--- config.mk ---
export PLATFORM = ihp-sg13g2
export DESIGN_NAME = mash_sinc3_decim
export DESIGN_NICKNAME = d
export VERILOG_FILES = /design/src/rtl/dsm_pkg.sv /design/src/rtl/dsm_cic_comb.sv /design/src/rtl/mash_sinc3_decim.sv
export SDC_FILE = /design/constraint.sdc
export NUM_CORES = 1
export LEC_CHECK = 0
export BUFFER_PORTS_ARGS = -buffer_cell sg13g2_buf_2
export CAP_MARGIN = 20
export CORE_ASPECT_RATIO = 0.6
export CORE_MARGIN = 22
export CORE_UTILIZATION = 60
export CTS_BUF_LIST = sg13g2_buf_8
export CTS_CLUSTER_DIAMETER = 200
export DETAILED_ROUTE_END_ITERATION = 10
export PLACE_DENSITY = 0.74
export SYNTH_ARGS = -nofsm -noshare
export SYNTH_HDL_FRONTEND = slang
export SYNTH_SLANG_ARGS = --single-unit
--- constraint.sdc ---
create_clock -name clk -period 6.82 [get_ports clk]
set_clock_uncertainty 0.1 [all_clocks]
set_input_delay 0.682 -clock clk [delete_from_list [all_inputs] [get_ports clk]]
set_output_delay 0.682 -clock clk [all_outputs]
set_load 0.01 [all_outputs]
--- src/rtl/dsm_pkg.sv ---
// Shared delta-sigma definitions: MASH 1-1-1 sample type, its legal range and CIC width helper.
package dsm_pkg;

  localparam int MASH_Y_MIN = -3;
  localparam int MASH_Y_MAX = 4;

  typedef logic signed [3:0] mash_y_t;

  // Bit growth of an N-stage CIC is N*log2(R) on top of the 4-bit sample.
  function automatic int cic_out_w(input int log2_r, input int n_stages);
    return 4 + n_stages * log2_r;
  endfunction

endpackage

--- src/rtl/dsm_cic_comb.sv ---
// One CIC comb stage: q = d - d_delayed, delay register loads on the decimated sample strobe.
module dsm_cic_comb #(
  parameter int W = 28
) (
  input  logic                clk,
  input  logic                rst_n,
  input  logic                clr_i,
  input  logic                ld_i,
  input  logic signed [W-1:0] d_i,
  output logic signed [W-1:0] q_o
);

  logic signed [W-1:0] dly;

  always_ff @(posedge clk) begin
    if (!rst_n || clr_i) dly <= '0;
    else if (ld_i)       dly <= d_i;
  end

  assign q_o = d_i - dly;

endmodule

--- src/rtl/mash_sinc3_decim.sv ---
// Sinc^3 decimator recovering the fractional word from a MASH 1-1-1 output stream.
module mash_sinc3_decim
  import dsm_pkg::*;
#(
  parameter  int WIDTH  = 24,
  parameter  int LOG2_R = 8,
  localparam int OUT_W  = cic_out_w(LOG2_R, 3)
) (
  input  logic                    clk,
  input  logic                    rst_n,
  input  logic                    en_i,
  input  logic                    clr_i,
  input  mash_y_t                 y_i,
  output logic signed [OUT_W-1:0] x_o,
  output logic                    valid_o,
  output logic                    settled_o,
  output logic                    ovr_o
);

  if (3 * LOG2_R != WIDTH) begin : g_bad_ratio
    $error("mash_sinc3_decim: DC gain R^3 does not match 2^WIDTH");
  end

  logic signed [OUT_W-1:0] i1, i2, i3, i3_nxt, y_ext;
  logic signed [OUT_W-1:0] c [4];
  logic [LOG2_R-1:0]       cnt;
  logic [1:0]              vcnt;
  logic                    smp;

  assign y_ext  = {{(OUT_W-4){y_i[3]}}, y_i};
  assign smp    = en_i && (cnt == '1);
  // Sample the integrator including this cycle's update so the window holds only post-reset data.
  assign i3_nxt = i3 + i2;
  assign c[0]   = i3_nxt;

  for (genvar k = 0; k < 3; k++) begin : g_comb
    dsm_cic_comb #(.W(OUT_W)) u_comb (
      .clk   (clk),
      .rst_n (rst_n),
      .clr_i (clr_i),
      .ld_i  (smp),
      .d_i   (c[k]),
      .q_o   (c[k+1])
    );
  end

  always_ff @(posedge clk) begin
    if (!rst_n || clr_i) begin
      i1        <= '0;
      i2        <= '0;
      i3        <= '0;
      cnt       <= '0;
      vcnt      <= '0;
      x_o       <= '0;
      valid_o   <= 1'b0;
      settled_o <= 1'b0;
      ovr_o     <= 1'b0;
    end else begin
      valid_o <= smp;
      if (en_i) begin
        // Modular accumulation; wrap is cancelled by the combs.
        i1  <= i1 + y_ext;
        i2  <= i2 + i1;
        i3  <= i3_nxt;
        cnt <= cnt + 1'b1;
        if (y_i == 4'sb1000) ovr_o <= 1'b1;
      end
      if (smp) begin
        x_o <= c[3];
        if (vcnt == 2'd2) settled_o <= 1'b1;
        else              vcnt      <= vcnt + 2'd1;
      end
    end
  end

endmodule

==> results of run 1 <==
## worst max-delay path: cells and delay by family (launching register included)
kind                      cells  cell delay (ns)
AOI/OAI and AO/OA            16             3.13
and+or+nand+nor               9             1.57
xor gates and xnor gates      3             0.84
DFF                           1             0.26
muxes                         1             0.22
## state kept, by name (all words and copies together), names as in the netlist
name and flops:
g_comb.u_comb.dly 84, i1 28, i2 28, i3 28
x_o 28, cnt 8, vcnt 2, ovr_o 1
settled_o 1, valid_o 1
## cell usage after synthesis
cell type  count
nor2_1       388
nand2_1      247
buf_1        228
dfrbpq_1     209
xnor2_1      207
a21oi_1      185
o21ai_1      121
xor2_1        91
inv_1         73
and2_1        67
nor3_1        63
nand3_1       61
a221oi_1      52
a21o_1        44
buf_2         39
or2_1         37
nor2b_1       31
nand2b_1      30
nor4_1        29
a22oi_1       26
nand4_1       21
buf_4         18
or3_1         18
and4_1        17
mux2_1        17
nand3b_1      16
and3_1        15
or4_1         10
a21oi_2        8
buf_8          7
nor3_2         5
nor4_2         4
nand2_2        3
nor2_2         3
buf_16         1
nand2b_2       1
tiehi          1
## area by class of cell
cell class              count  area [sq um]  share of cell area [%]
clock inverters             2         23.59                 0.07289
tie cells                 209          1517                   4.687
flip-flops and latches    209         10240                   31.64
clock buffers              33         778.4                   2.405
multi-input cells        1817         18170                   56.14
inverters                  73         397.4                   1.228
repair buffers            160          1237                   3.824
## layout by cell type, fill, tap and decap left out, types with 4 or more instances in the layout
cell      count
nor2_1      388
nand2_1     247
dfrbpq_1    209
tiehi       209
xnor2_1     207
a21oi_1     185
o21ai_1     121
buf_1       121
xor2_1       91
inv_1        74
and2_1       67
nor3_1       62
nand3_1      61
a221oi_1     52
a21o_1       44
buf_2        38
or2_1        37
buf_8        33
nor2b_1      31
nand2b_1     30
nor4_1       29
a22oi_1      26
nand4_1      21
or3_1        18
mux2_1       17
and4_1       17
nand3b_1     16
and3_1       15
or4_1        10
a21oi_2       8
nor3_2        6
nor4_2        4
## final timing paths
| path | startpoint | endpoint | slack, ns | depth (start not counted) |
|---|---|---|---|---|
| max reg2reg | i3[1]$_SDFFE_PP0P_ | x_o[27]$_SDFFE_PP0P_ | 0.58 | 29 |
| min reg2reg | ovr_o$_SDFFE_PP0P_ | ovr_o$_SDFFE_PP0P_ | 0.19 | 2 |
| max | i3[1]$_SDFFE_PP0P_ | x_o[27]$_SDFFE_PP0P_ | 0.58 | 29 |
| min | ovr_o$_SDFFE_PP0P_ | ovr_o$_SDFFE_PP0P_ | 0.19 | 2 |
## power groups by stage
stage / logic, mW / registers [mW] / clock network, mW
global placement: 0.195 / 1.70 / 0
global route: 0.230 / 1.68 / 0.750
floorplan: 0.177 / 1.69 / 0
CTS: 0.202 / 1.68 / 0.702
detailed placement: 0.201 / 1.70 / 0
finish: 0.204 / 1.68 / 0.688
## logic make-up after synthesis
| logic type | after synthesis |
|---|---|
| compound gates | 436 |
| xor+xnor | 298 |
| buf+inv | 366 |
| flops | 209 |
| mux | 17 |
| other cells | 1 |
| simple gates | 1066 |
## per-layer routing
metal / up-vias / global-route usage, %
Metal1: 8023 / -
Metal5: - / 0
Metal3: 357 / 14.18
Metal2: 6620 / 22.52
Metal4: 0 / 0.06378
## what timing repair did
item | CTS | global route
endpoints found under the setup margin | 0 | 3
gates resized for setup | 0 | 1
setup buffers | 0 | 2
==> flow_summary_export.csv, run 1 <==
group,metric,value,unit
global_routing,grt_use_total,8.950,%
power_and_ir_drop,power_frac_comb,7.9,%
placed_design,placed_area,31530,sq um
timing,period_needed,6.244,ns
timing,drv_fanout,0,
power_and_ir_drop,power_frac_seq,65.3,%
cts,cts_buffer_depth,3,
drt,drt_wl_total,51820,um
floorplanning,die_h,220.9,um
global_routing,grt_pass1_vias,14710,
drt,viasPerCell,5.993,
drt,first_pass_iters,5,
drt,drc,0,
critical_path,cp-start-kind,"register",
finish,antennaDiodeCount,0,
drt,route.top_layer_used,"Metal4",
synth,syn_avg_cell_area,13.07,sq um
drt,vias,15000,
synth,yosysWarnings,1,
critical_path,path_max_fanout,7,
timing,rsz0062_at_grt,"no",
synth,synth_largest_area_cell,"dfrbpq_1",
timing,finalSetupTns,0,ns
min_path,holdCritPathClass,"reg -> reg",
timing,worst_pin_slew,0.5764,ns
finish,final_core_util,63.25,%
power_and_ir_drop,irDropWorstVdd,1.334,mV
cts,clock_sinks,209,
synth,postSynthCellCount,2393,
cts,htreeDepth,2,
floorplanning,taps,0,
synth,synth.top_cell.area_share,32.73,%
drt,wl_metal4,1561,um
synth,synth_area_leaders,"dfrbpq_1 (33%), xnor2_1 (9.6%), nor2_1 (9.0%)",
synth,synth_cell_types,37,
finish,area_growth,3.439,%
timing,relSlewSlack,77.01,%
synth,syn_area,31280,sq um
timing,setup_ws,0.5761,ns
finish,layout.nets,2510,
timing,holdWs,0.1852,ns
global_routing,grt_overflow_total,0,
synth,ys_seq_elements,209,
critical_path,cp_slowest_cell,"a221oi_1",
floorplanning,start_util,61.15,%
power_and_ir_drop,netSwitchingFraction,18.11,%
drt,metal3_wirelength,22380,um
timing,finalSetupViolCount,0,
drt,antenna_left,0,
cts,cts_root_buf,"buf_8",
placed_design,dp_hpwl,40590,um
placed_design,io_buffers,38,
power_and_ir_drop,clockPowerShare,26.7,%
finish,fill_cells,2719,
timing,post-route-period-util,91.55,%
timing,finalHoldViolations,0,
drt,drt-metal2-wl,27880,um
power_and_ir_drop,p_leak,1303,nW
cts,clock_latency,0.29,ns
outcome,status,"complete, no violations",
cts,cts-buffers-inserted,32,
drt,drtIter0Drc,827,
power_and_ir_drop,finalPower,2.573,mW
cts,path_clk_slew,0.04,ns
synth,synth_xor_area_share,13.83,%
finish,drive_gt1_share,3.915,%
finish,stdcell_area,32360,sq um
floorplanning,coreArea,51160,sq um
critical_path,worstSetupPathType,"reg -> reg",
synth,synth_comb_area_leader,"simple AND/OR/NAND/NOR gates",
finish,instances_no_fill,2503,
placed_design,placed_cells,2466,
cts,cts_tree,"built",
global_routing,grt_pass1_wl,86380,um
synth,synthMuxAreaShare,0.9860,%
critical_path,worstPathRequired,6.88,ns
placed_design,place.gp.congestion,0.4785,
global_routing,antenna_found_initial,0,
synth,synth_seq_area_share,32.73,%
floorplanning,ios,39,
power_and_ir_drop,power_density,79.51,nW/um^2
synth,synth_compound_gate_area_share,14.35,%
critical_path,cp-end-kind,"register",
cts,holdBufCountCts,0,
timing,max_freq,160.2,MHz
floorplanning,die_x,338.8,um
flow_run,cap_violations,0,
power_and_ir_drop,p_switching,0.4659,mW
floorplanning,row_count,46,
timing,drv_slew,0,
synth,synthSimpleGateAreaFrac,28.89,%
placed_design,pre_cts_ws,0.5861,ns
floorplanning,die_area,74830,sq um
critical_path,critPathMaxStageDelay,0.34,ns
critical_path,cp_data_arrival_time,6.30,ns
global_routing,grt_max_degree,9,
drt,wl_per_cell,20.70,um
power_and_ir_drop,power.internal,2.106,mW
Power figures use the tool's default switching activity.
==> inputs of run 2 (changes only) <==
--- a/config.mk
+++ b/config.mk
@@ -14,6 +14,7 @@
 export CTS_CLUSTER_DIAMETER = 200
 export DETAILED_ROUTE_END_ITERATION = 10
 export PLACE_DENSITY = 0.74
+export RECOVER_POWER = 50
 export SYNTH_ARGS = -nofsm -noshare
 export SYNTH_HDL_FRONTEND = slang
 export SYNTH_SLANG_ARGS = --single-unit
==> run 2 against run 1 <==
  * Clock power is essentially flat
  * Via count grew 0.12%
  * Design area shrank 0.21%
  * Highest routed layer unchanged
==> flow_summary_export.csv, run 2 (same netlist as run 1, synthesis figures left out) <==
group,metric,value,unit
outcome,status,"complete, no violations",
finish,final_cell_mix,"nor2_1 (388), nand2_1 (247), dfrbpq_1 (209), tiehi (209), xnor2_1 (207)",
critical_path,worstPathRequired,6.88,ns
global_routing,grt_use_total,8.950,%
finish,top_register,"g_comb.u_comb.dly",
drt,antenna_left,0,
finish,final_core_util,63.12,%
critical_path,worstSetupPathType,"reg -> reg",
floorplanning,die_h,220.9,um
global_routing,grt_pass1_wl,86380,um
timing,finalSetupTns,0,ns
power_and_ir_drop,power_frac_seq,65.3,%
flow_run,cap_violations,0,
placed_design,io_buffers,38,
power_and_ir_drop,power_frac_comb,7.9,%
drt,wl_per_cell,20.69,um
global_routing,grt_use_metal4,0.06378,%
cts,cts_buffer_depth,3,
floorplanning,die_area,74830,sq um
floorplanning,coreArea,51160,sq um
cts,cts_tree,"built",
global_routing,grt_use_metal3,14.18,%
finish,stdcell_area,32290,sq um
drt,vias,15020,
timing,finalSetupViolCount,0,
timing,period_needed,6.237,ns
cts,clock_sinks,209,
drt,viasPerCell,6.000,
critical_path,crit_path_end,"x_o[27]$_SDFFE_PP0P_",
floorplanning,row_count,46,
timing,worst_pin_slew,0.5781,ns
global_routing,gr-max-usage-layer,"Metal2",
finish,fill_cells,2741,
floorplanning,start_util,61.15,%
cts,cts_root_buf,"buf_8",
drt,drtIter0Drc,827,
timing,finalHoldViolations,0,
timing,post-route-period-util,91.45,%
critical_path,cp-start-kind,"register",
critical_path,critPathMaxStageDelay,0.34,ns
power_and_ir_drop,irDropWorstVdd,1.334,mV
placed_design,dp_hpwl,40590,um
finish,drive_gt1_share,2.517,%
floorplanning,die_x,338.8,um
timing,setup_ws,0.5831,ns
power_and_ir_drop,power.internal,2.106,mW
power_and_ir_drop,finalPower,2.574,mW
cts,clock_latency,0.29,ns
floorplanning,ios,39,
critical_path,cp_data_arrival_time,6.30,ns
critical_path,reg2regPathDepth,29,
min_path,holdCritPathClass,"reg -> reg",
timing,drv_fanout,0,
global_routing,grt_overflow_total,0,
power_and_ir_drop,netSwitchingFraction,18.14,%
floorplanning,taps,0,
finish,instances_no_fill,2503,
critical_path,path_max_fanout,7,
cts,path_clk_slew,0.04,ns
timing,holdWs,0.1842,ns
finish,area_growth,3.225,%
timing,relSlewSlack,76.94,%
timing,rsz0062_at_grt,"no",
critical_path,cp_slowest_cell,"a221oi_1",
critical_path,r2r_setup_slack,0.58,ns
timing,max_freq,160.3,MHz
placed_design,placed_cells,2466,
critical_path,crit_start,"i3[1]$_SDFFE_PP0P_",
cts,htreeDepth,2,
placed_design,place.gp.congestion,0.4785,
cts,holdBufCountCts,0,
global_routing,use_metal2,22.52,%
finish,largest_reg_flops,84,
global_routing,grt_max_degree,9,
timing,drv_slew,0,
power_and_ir_drop,clockPowerShare,26.8,%
power_and_ir_drop,p_switching,0.4668,mW
placed_design,placed_area,31530,sq um
finish,layout.nets,2510,
placed_design,pre_cts_ws,0.5861,ns
drt,drc,0,
power_and_ir_drop,power_density,79.70,nW/um^2
drt,drt_wl_total,51790,um
critical_path,r2r_end,"x_o[27]$_SDFFE_PP0P_",
global_routing,grt_pass1_vias,14710,
finish,antennaDiodeCount,0,
finish,layout_commonest_cell,"nor2_1",
critical_path,cp-end-kind,"register",
drt,first_pass_iters,5,
global_routing,antenna_found_initial,0,
critical_path,r2r_start,"i3[1]$_SDFFE_PP0P_",
cts,cts-buffers-inserted,32,
power_and_ir_drop,p_leak,1302,nW
==> run 2: cell type report <==
| class | instances | area, sq um | area share (%) |
|---|---|---|---|
| clock inverter | 2 | 23.59 | 0.07304 |
| inverter | 73 | 397.4 | 1.230 |
| timing repair buffer | 160 | 1176 | 3.641 |
| clock buffer | 33 | 778.4 | 2.410 |
| tie | 209 | 1517 | 4.697 |
| multi-input combinational | 1817 | 18160 | 56.24 |
| sequential | 209 | 10240 | 31.71 |
==> run 2: timing repair <==
action	4_1_cts	5_1_grt
endpoints found under the setup margin	0	3
setup buffers	0	2
gates resized for setup	0	1
==> run 2: routing by layer <==
metal / wire length (um) / vias up
Metal1: - / 8021
Metal2: 27790 / 6633
Metal3: 22410 / 364
Metal4: 1596 / 0
Metal5: 0 / -
==> run 2: worst max-delay path, delay by kind of cell, from the launching register on <==
kind            cells  cell delay (ns)
simple gates        9             1.57
mux                 1             0.22
xor+xnor            3             0.87
compound gates     16             3.11
flops               1             0.26
==> run 2: power groups by stage <==
| stage | Clock [mW] | Combinational (mW) | Sequential, mW |
|---|---|---|---|
| CTS | 0.702 | 0.202 | 1.68 |
| global route | 0.750 | 0.230 | 1.68 |
| floorplan | 0 | 0.177 | 1.69 |
| detailed placement | 0 | 0.201 | 1.70 |
| finish | 0.689 | 0.204 | 1.68 |
| global placement | 0 | 0.195 | 1.70 |
==> run 2: worst min path at each step <==
stage,start,to,cells past startpoint
after global routing,ovr_o$_SDFFE_PP0P_,ovr_o$_SDFFE_PP0P_,2
final,ovr_o$_SDFFE_PP0P_,ovr_o$_SDFFE_PP0P_,2
after CTS,ovr_o$_SDFFE_PP0P_,ovr_o$_SDFFE_PP0P_,2
after detailed placement,ovr_o$_SDFFE_PP0P_,ovr_o$_SDFFE_PP0P_,2
after floorplan,g_comb[1].u_comb.dly[22]$_SDFFE_PP0P_,g_comb[1].u_comb.dly[22]$_SDFFE_PP0P_,2
after global placement,settled_o$_SDFFE_PP0P_,settled_o$_SDFFE_PP0P_,2
==> inputs of run 3 (changes only) <==
--- a/config.mk
+++ b/config.mk
@@ -13,6 +13,7 @@
 export CTS_BUF_LIST = sg13g2_buf_8
 export CTS_CLUSTER_DIAMETER = 200
 export DETAILED_ROUTE_END_ITERATION = 10
+export MAX_ROUTING_LAYER = Metal4
 export PLACE_DENSITY = 0.74
 export RECOVER_POWER = 50
 export SYNTH_ARGS = -nofsm -noshare
==> constraint.sdc (replaced) <==
create_clock -name clk -period 6.82 [get_ports clk]
set_clock_uncertainty 0.1 [all_clocks]
set_input_delay 0.682 -clock clk [delete_from_list [all_inputs] [get_ports clk]]
set_output_delay 0.682 -clock clk [all_outputs]
set_load 0.02 [all_outputs]
==> run 3 against run 2 <==
  * Non-clock buffer count unchanged
  * First-iteration DRC count increased by 1.1%
  * Sequential share of layout area unchanged
  * Highest routed layer unchanged
  * Global-route usage increased by 3.5 points
==> flow_summary_export.csv, run 3 (same netlist as run 1, synthesis figures left out) <==
group,metric,value,unit
outcome,status,"complete, no violations",
finish,ff_latch_area,10240,sq um
drt,vias,15050,
finish,multi_input_area,18160,sq um
critical_path,cp_slowest_cell,"a221oi_1",
drt,wl_metal4,1632,um
timing,finalSetupViolCount,0,
cts,path_clk_slew,0.04,ns
floorplanning,start_util,61.15,%
global_routing,antenna_found_initial,0,
finish,largest_reg_flops,84,
finish,layout_commonest_cell,"nor2_1",
drt,metal3_wirelength,22470,um
floorplanning,die_h,220.9,um
global_routing,grt_use_total,12.44,%
critical_path,worstPathRequired,6.88,ns
drt,antenna_left,0,
global_routing,grt_pass1_vias,14830,
timing,drv_slew,0,
timing,drv_fanout,0,
critical_path,cp-end-kind,"register",
drt,drt_wl_total,51920,um
timing,setup_ws,0.5518,ns
placed_design,place.gp.congestion,0.5886,
critical_path,cpMostUsedCell,"a221oi_1",
critical_path,cp-start-kind,"register",
power_and_ir_drop,p_leak,1302,nW
floorplanning,die_x,338.8,um
finish,final_cell_mix,"nor2_1 (388), nand2_1 (247), dfrbpq_1 (209), tiehi (209), xnor2_1 (207)",
finish,layout.nets,2510,
cts,cts_root_buf,"buf_8",
critical_path,r2r_start,"i3[1]$_SDFFE_PP0P_",
cts,cts_tree,"built",
power_and_ir_drop,power_frac_seq,65.3,%
floorplanning,coreArea,51160,sq um
drt,route.top_layer_used,"Metal4",
finish,fill_cells,2741,
critical_path,path_max_fanout,7,
cts,holdBufCountCts,0,
cts,clock_latency,0.29,ns
drt,drc,0,
power_and_ir_drop,netSwitchingFraction,18.10,%
drt,drt-metal2-wl,27810,um
floorplanning,taps,0,
min_path,holdCritPathClass,"reg -> reg",
timing,finalHoldViolations,0,
placed_design,placed_area,31530,sq um
finish,top_register,"g_comb.u_comb.dly",
flow_run,cap_violations,0,
timing,worst_pin_slew,0.5564,ns
placed_design,io_buffers,38,
floorplanning,row_count,46,
finish,area_growth,3.225,%
finish,antennaDiodeCount,0,
cts,cts_buffer_depth,3,
timing,post-route-period-util,91.91,%
critical_path,crit_start,"i3[1]$_SDFFE_PP0P_",
global_routing,grt_overflow_total,0,
power_and_ir_drop,power.internal,2.106,mW
cts,htreeDepth,2,
drt,wl_per_cell,20.74,um
critical_path,worstSetupPathType,"reg -> reg",
global_routing,grt_max_degree,9,
cts,cts-buffers-inserted,32,
power_and_ir_drop,power_density,79.67,nW/um^2
floorplanning,die_area,74830,sq um
timing,holdWs,0.1836,ns
timing,relSlewSlack,77.81,%
placed_design,dp_hpwl,40590,um
power_and_ir_drop,p_switching,0.4657,mW
drt,drtIter0Drc,836,
finish,drive_gt1_share,2.517,%
critical_path,cp_data_arrival_time,6.33,ns
timing,rsz0062_at_grt,"no",
timing,finalSetupTns,0,ns
floorplanning,ios,39,
placed_design,pre_cts_ws,0.5861,ns
power_and_ir_drop,irDropWorstVdd,1.334,mV
timing,max_freq,159.5,MHz
drt,first_pass_iters,5,
power_and_ir_drop,power_frac_comb,7.9,%
min_path,worstHoldStart,"ovr_o$_SDFFE_PP0P_",
power_and_ir_drop,clockPowerShare,26.7,%
timing,period_needed,6.268,ns
cts,clock_sinks,209,
global_routing,grt_pass1_wl,86560,um
finish,stdcell_area,32290,sq um
drt,viasPerCell,6.011,
critical_path,critPathMaxStageDelay,0.34,ns
[run 3: layer usage]
layer	track usage [%]	vias to the layer above
Metal3	14.17	390
Metal5	-	-
Metal2	22.56	6634
Metal4	0.06378	0
Metal1	-	8021
[run 3: worst max-delay path: cells and delay by family, from the launching register on]
family	cells	cell delay [ns]
multiplexers	1	0.22
AO/OA/AOI/OAI	16	3.13
XOR/XNOR	3	0.87
AND/OR/NAND/NOR	9	1.58
flip-flops	1	0.26
[run 3: what timing repair did]
action	4_1_cts	5_1_grt
endpoints found under the hold margin	0	0
resized for setup	0	1
endpoints found under the setup margin	0	3
setup buffers	0	2
[run 3: power groups by stage]
stage          combinational (mW)  clock [mW]  sequential [mW]
6_report                    0.204       0.688             1.68
5_1_grt                     0.230       0.750             1.68
4_1_cts                     0.202       0.702             1.68
3_5_place_dp                0.201           0             1.70
3_3_place_gp                0.195           0             1.70
2_1_floorplan               0.177           0             1.69
[run 3: final timing paths]
check / endpoint / slack [ns] / cells after the start
worst min register to register: ovr_o$_SDFFE_PP0P_ / 0.18 / 2
worst max-delay path: x_o[27]$_SDFFE_PP0P_ / 0.55 / 29
worst max register to register: x_o[27]$_SDFFE_PP0P_ / 0.55 / 29
worst min-delay path: ovr_o$_SDFFE_PP0P_ / 0.18 / 2
[run 3: layout make-up]
| cell class | instances | share of cell area, % |
|---|---|---|
| multi-input combinational | 1817 | 56.24 |
| sequential | 209 | 31.71 |
| tie | 209 | 4.697 |
| timing repair buffer | 160 | 3.641 |
| clock buffer | 33 | 2.410 |
| inverter | 73 | 1.230 |
| clock inverter | 2 | 0.07304 |
[run 3: through the flow]
| stage | power, mW | utilization, % | std cells |
|---|---|---|---|
| 5_1_grt | 2.661 | 63.12 | 2503 |
| 3_3_place_gp | 1.894 | 61.62 | 2466 |
| 6_report | 2.573 | 63.12 | 2503 |
| 2_1_floorplan | 1.866 | - | 2601 |
| 4_1_cts | 2.584 | 63.19 | 2501 |
| 3_5_place_dp | 1.899 | 61.62 | 2466 |
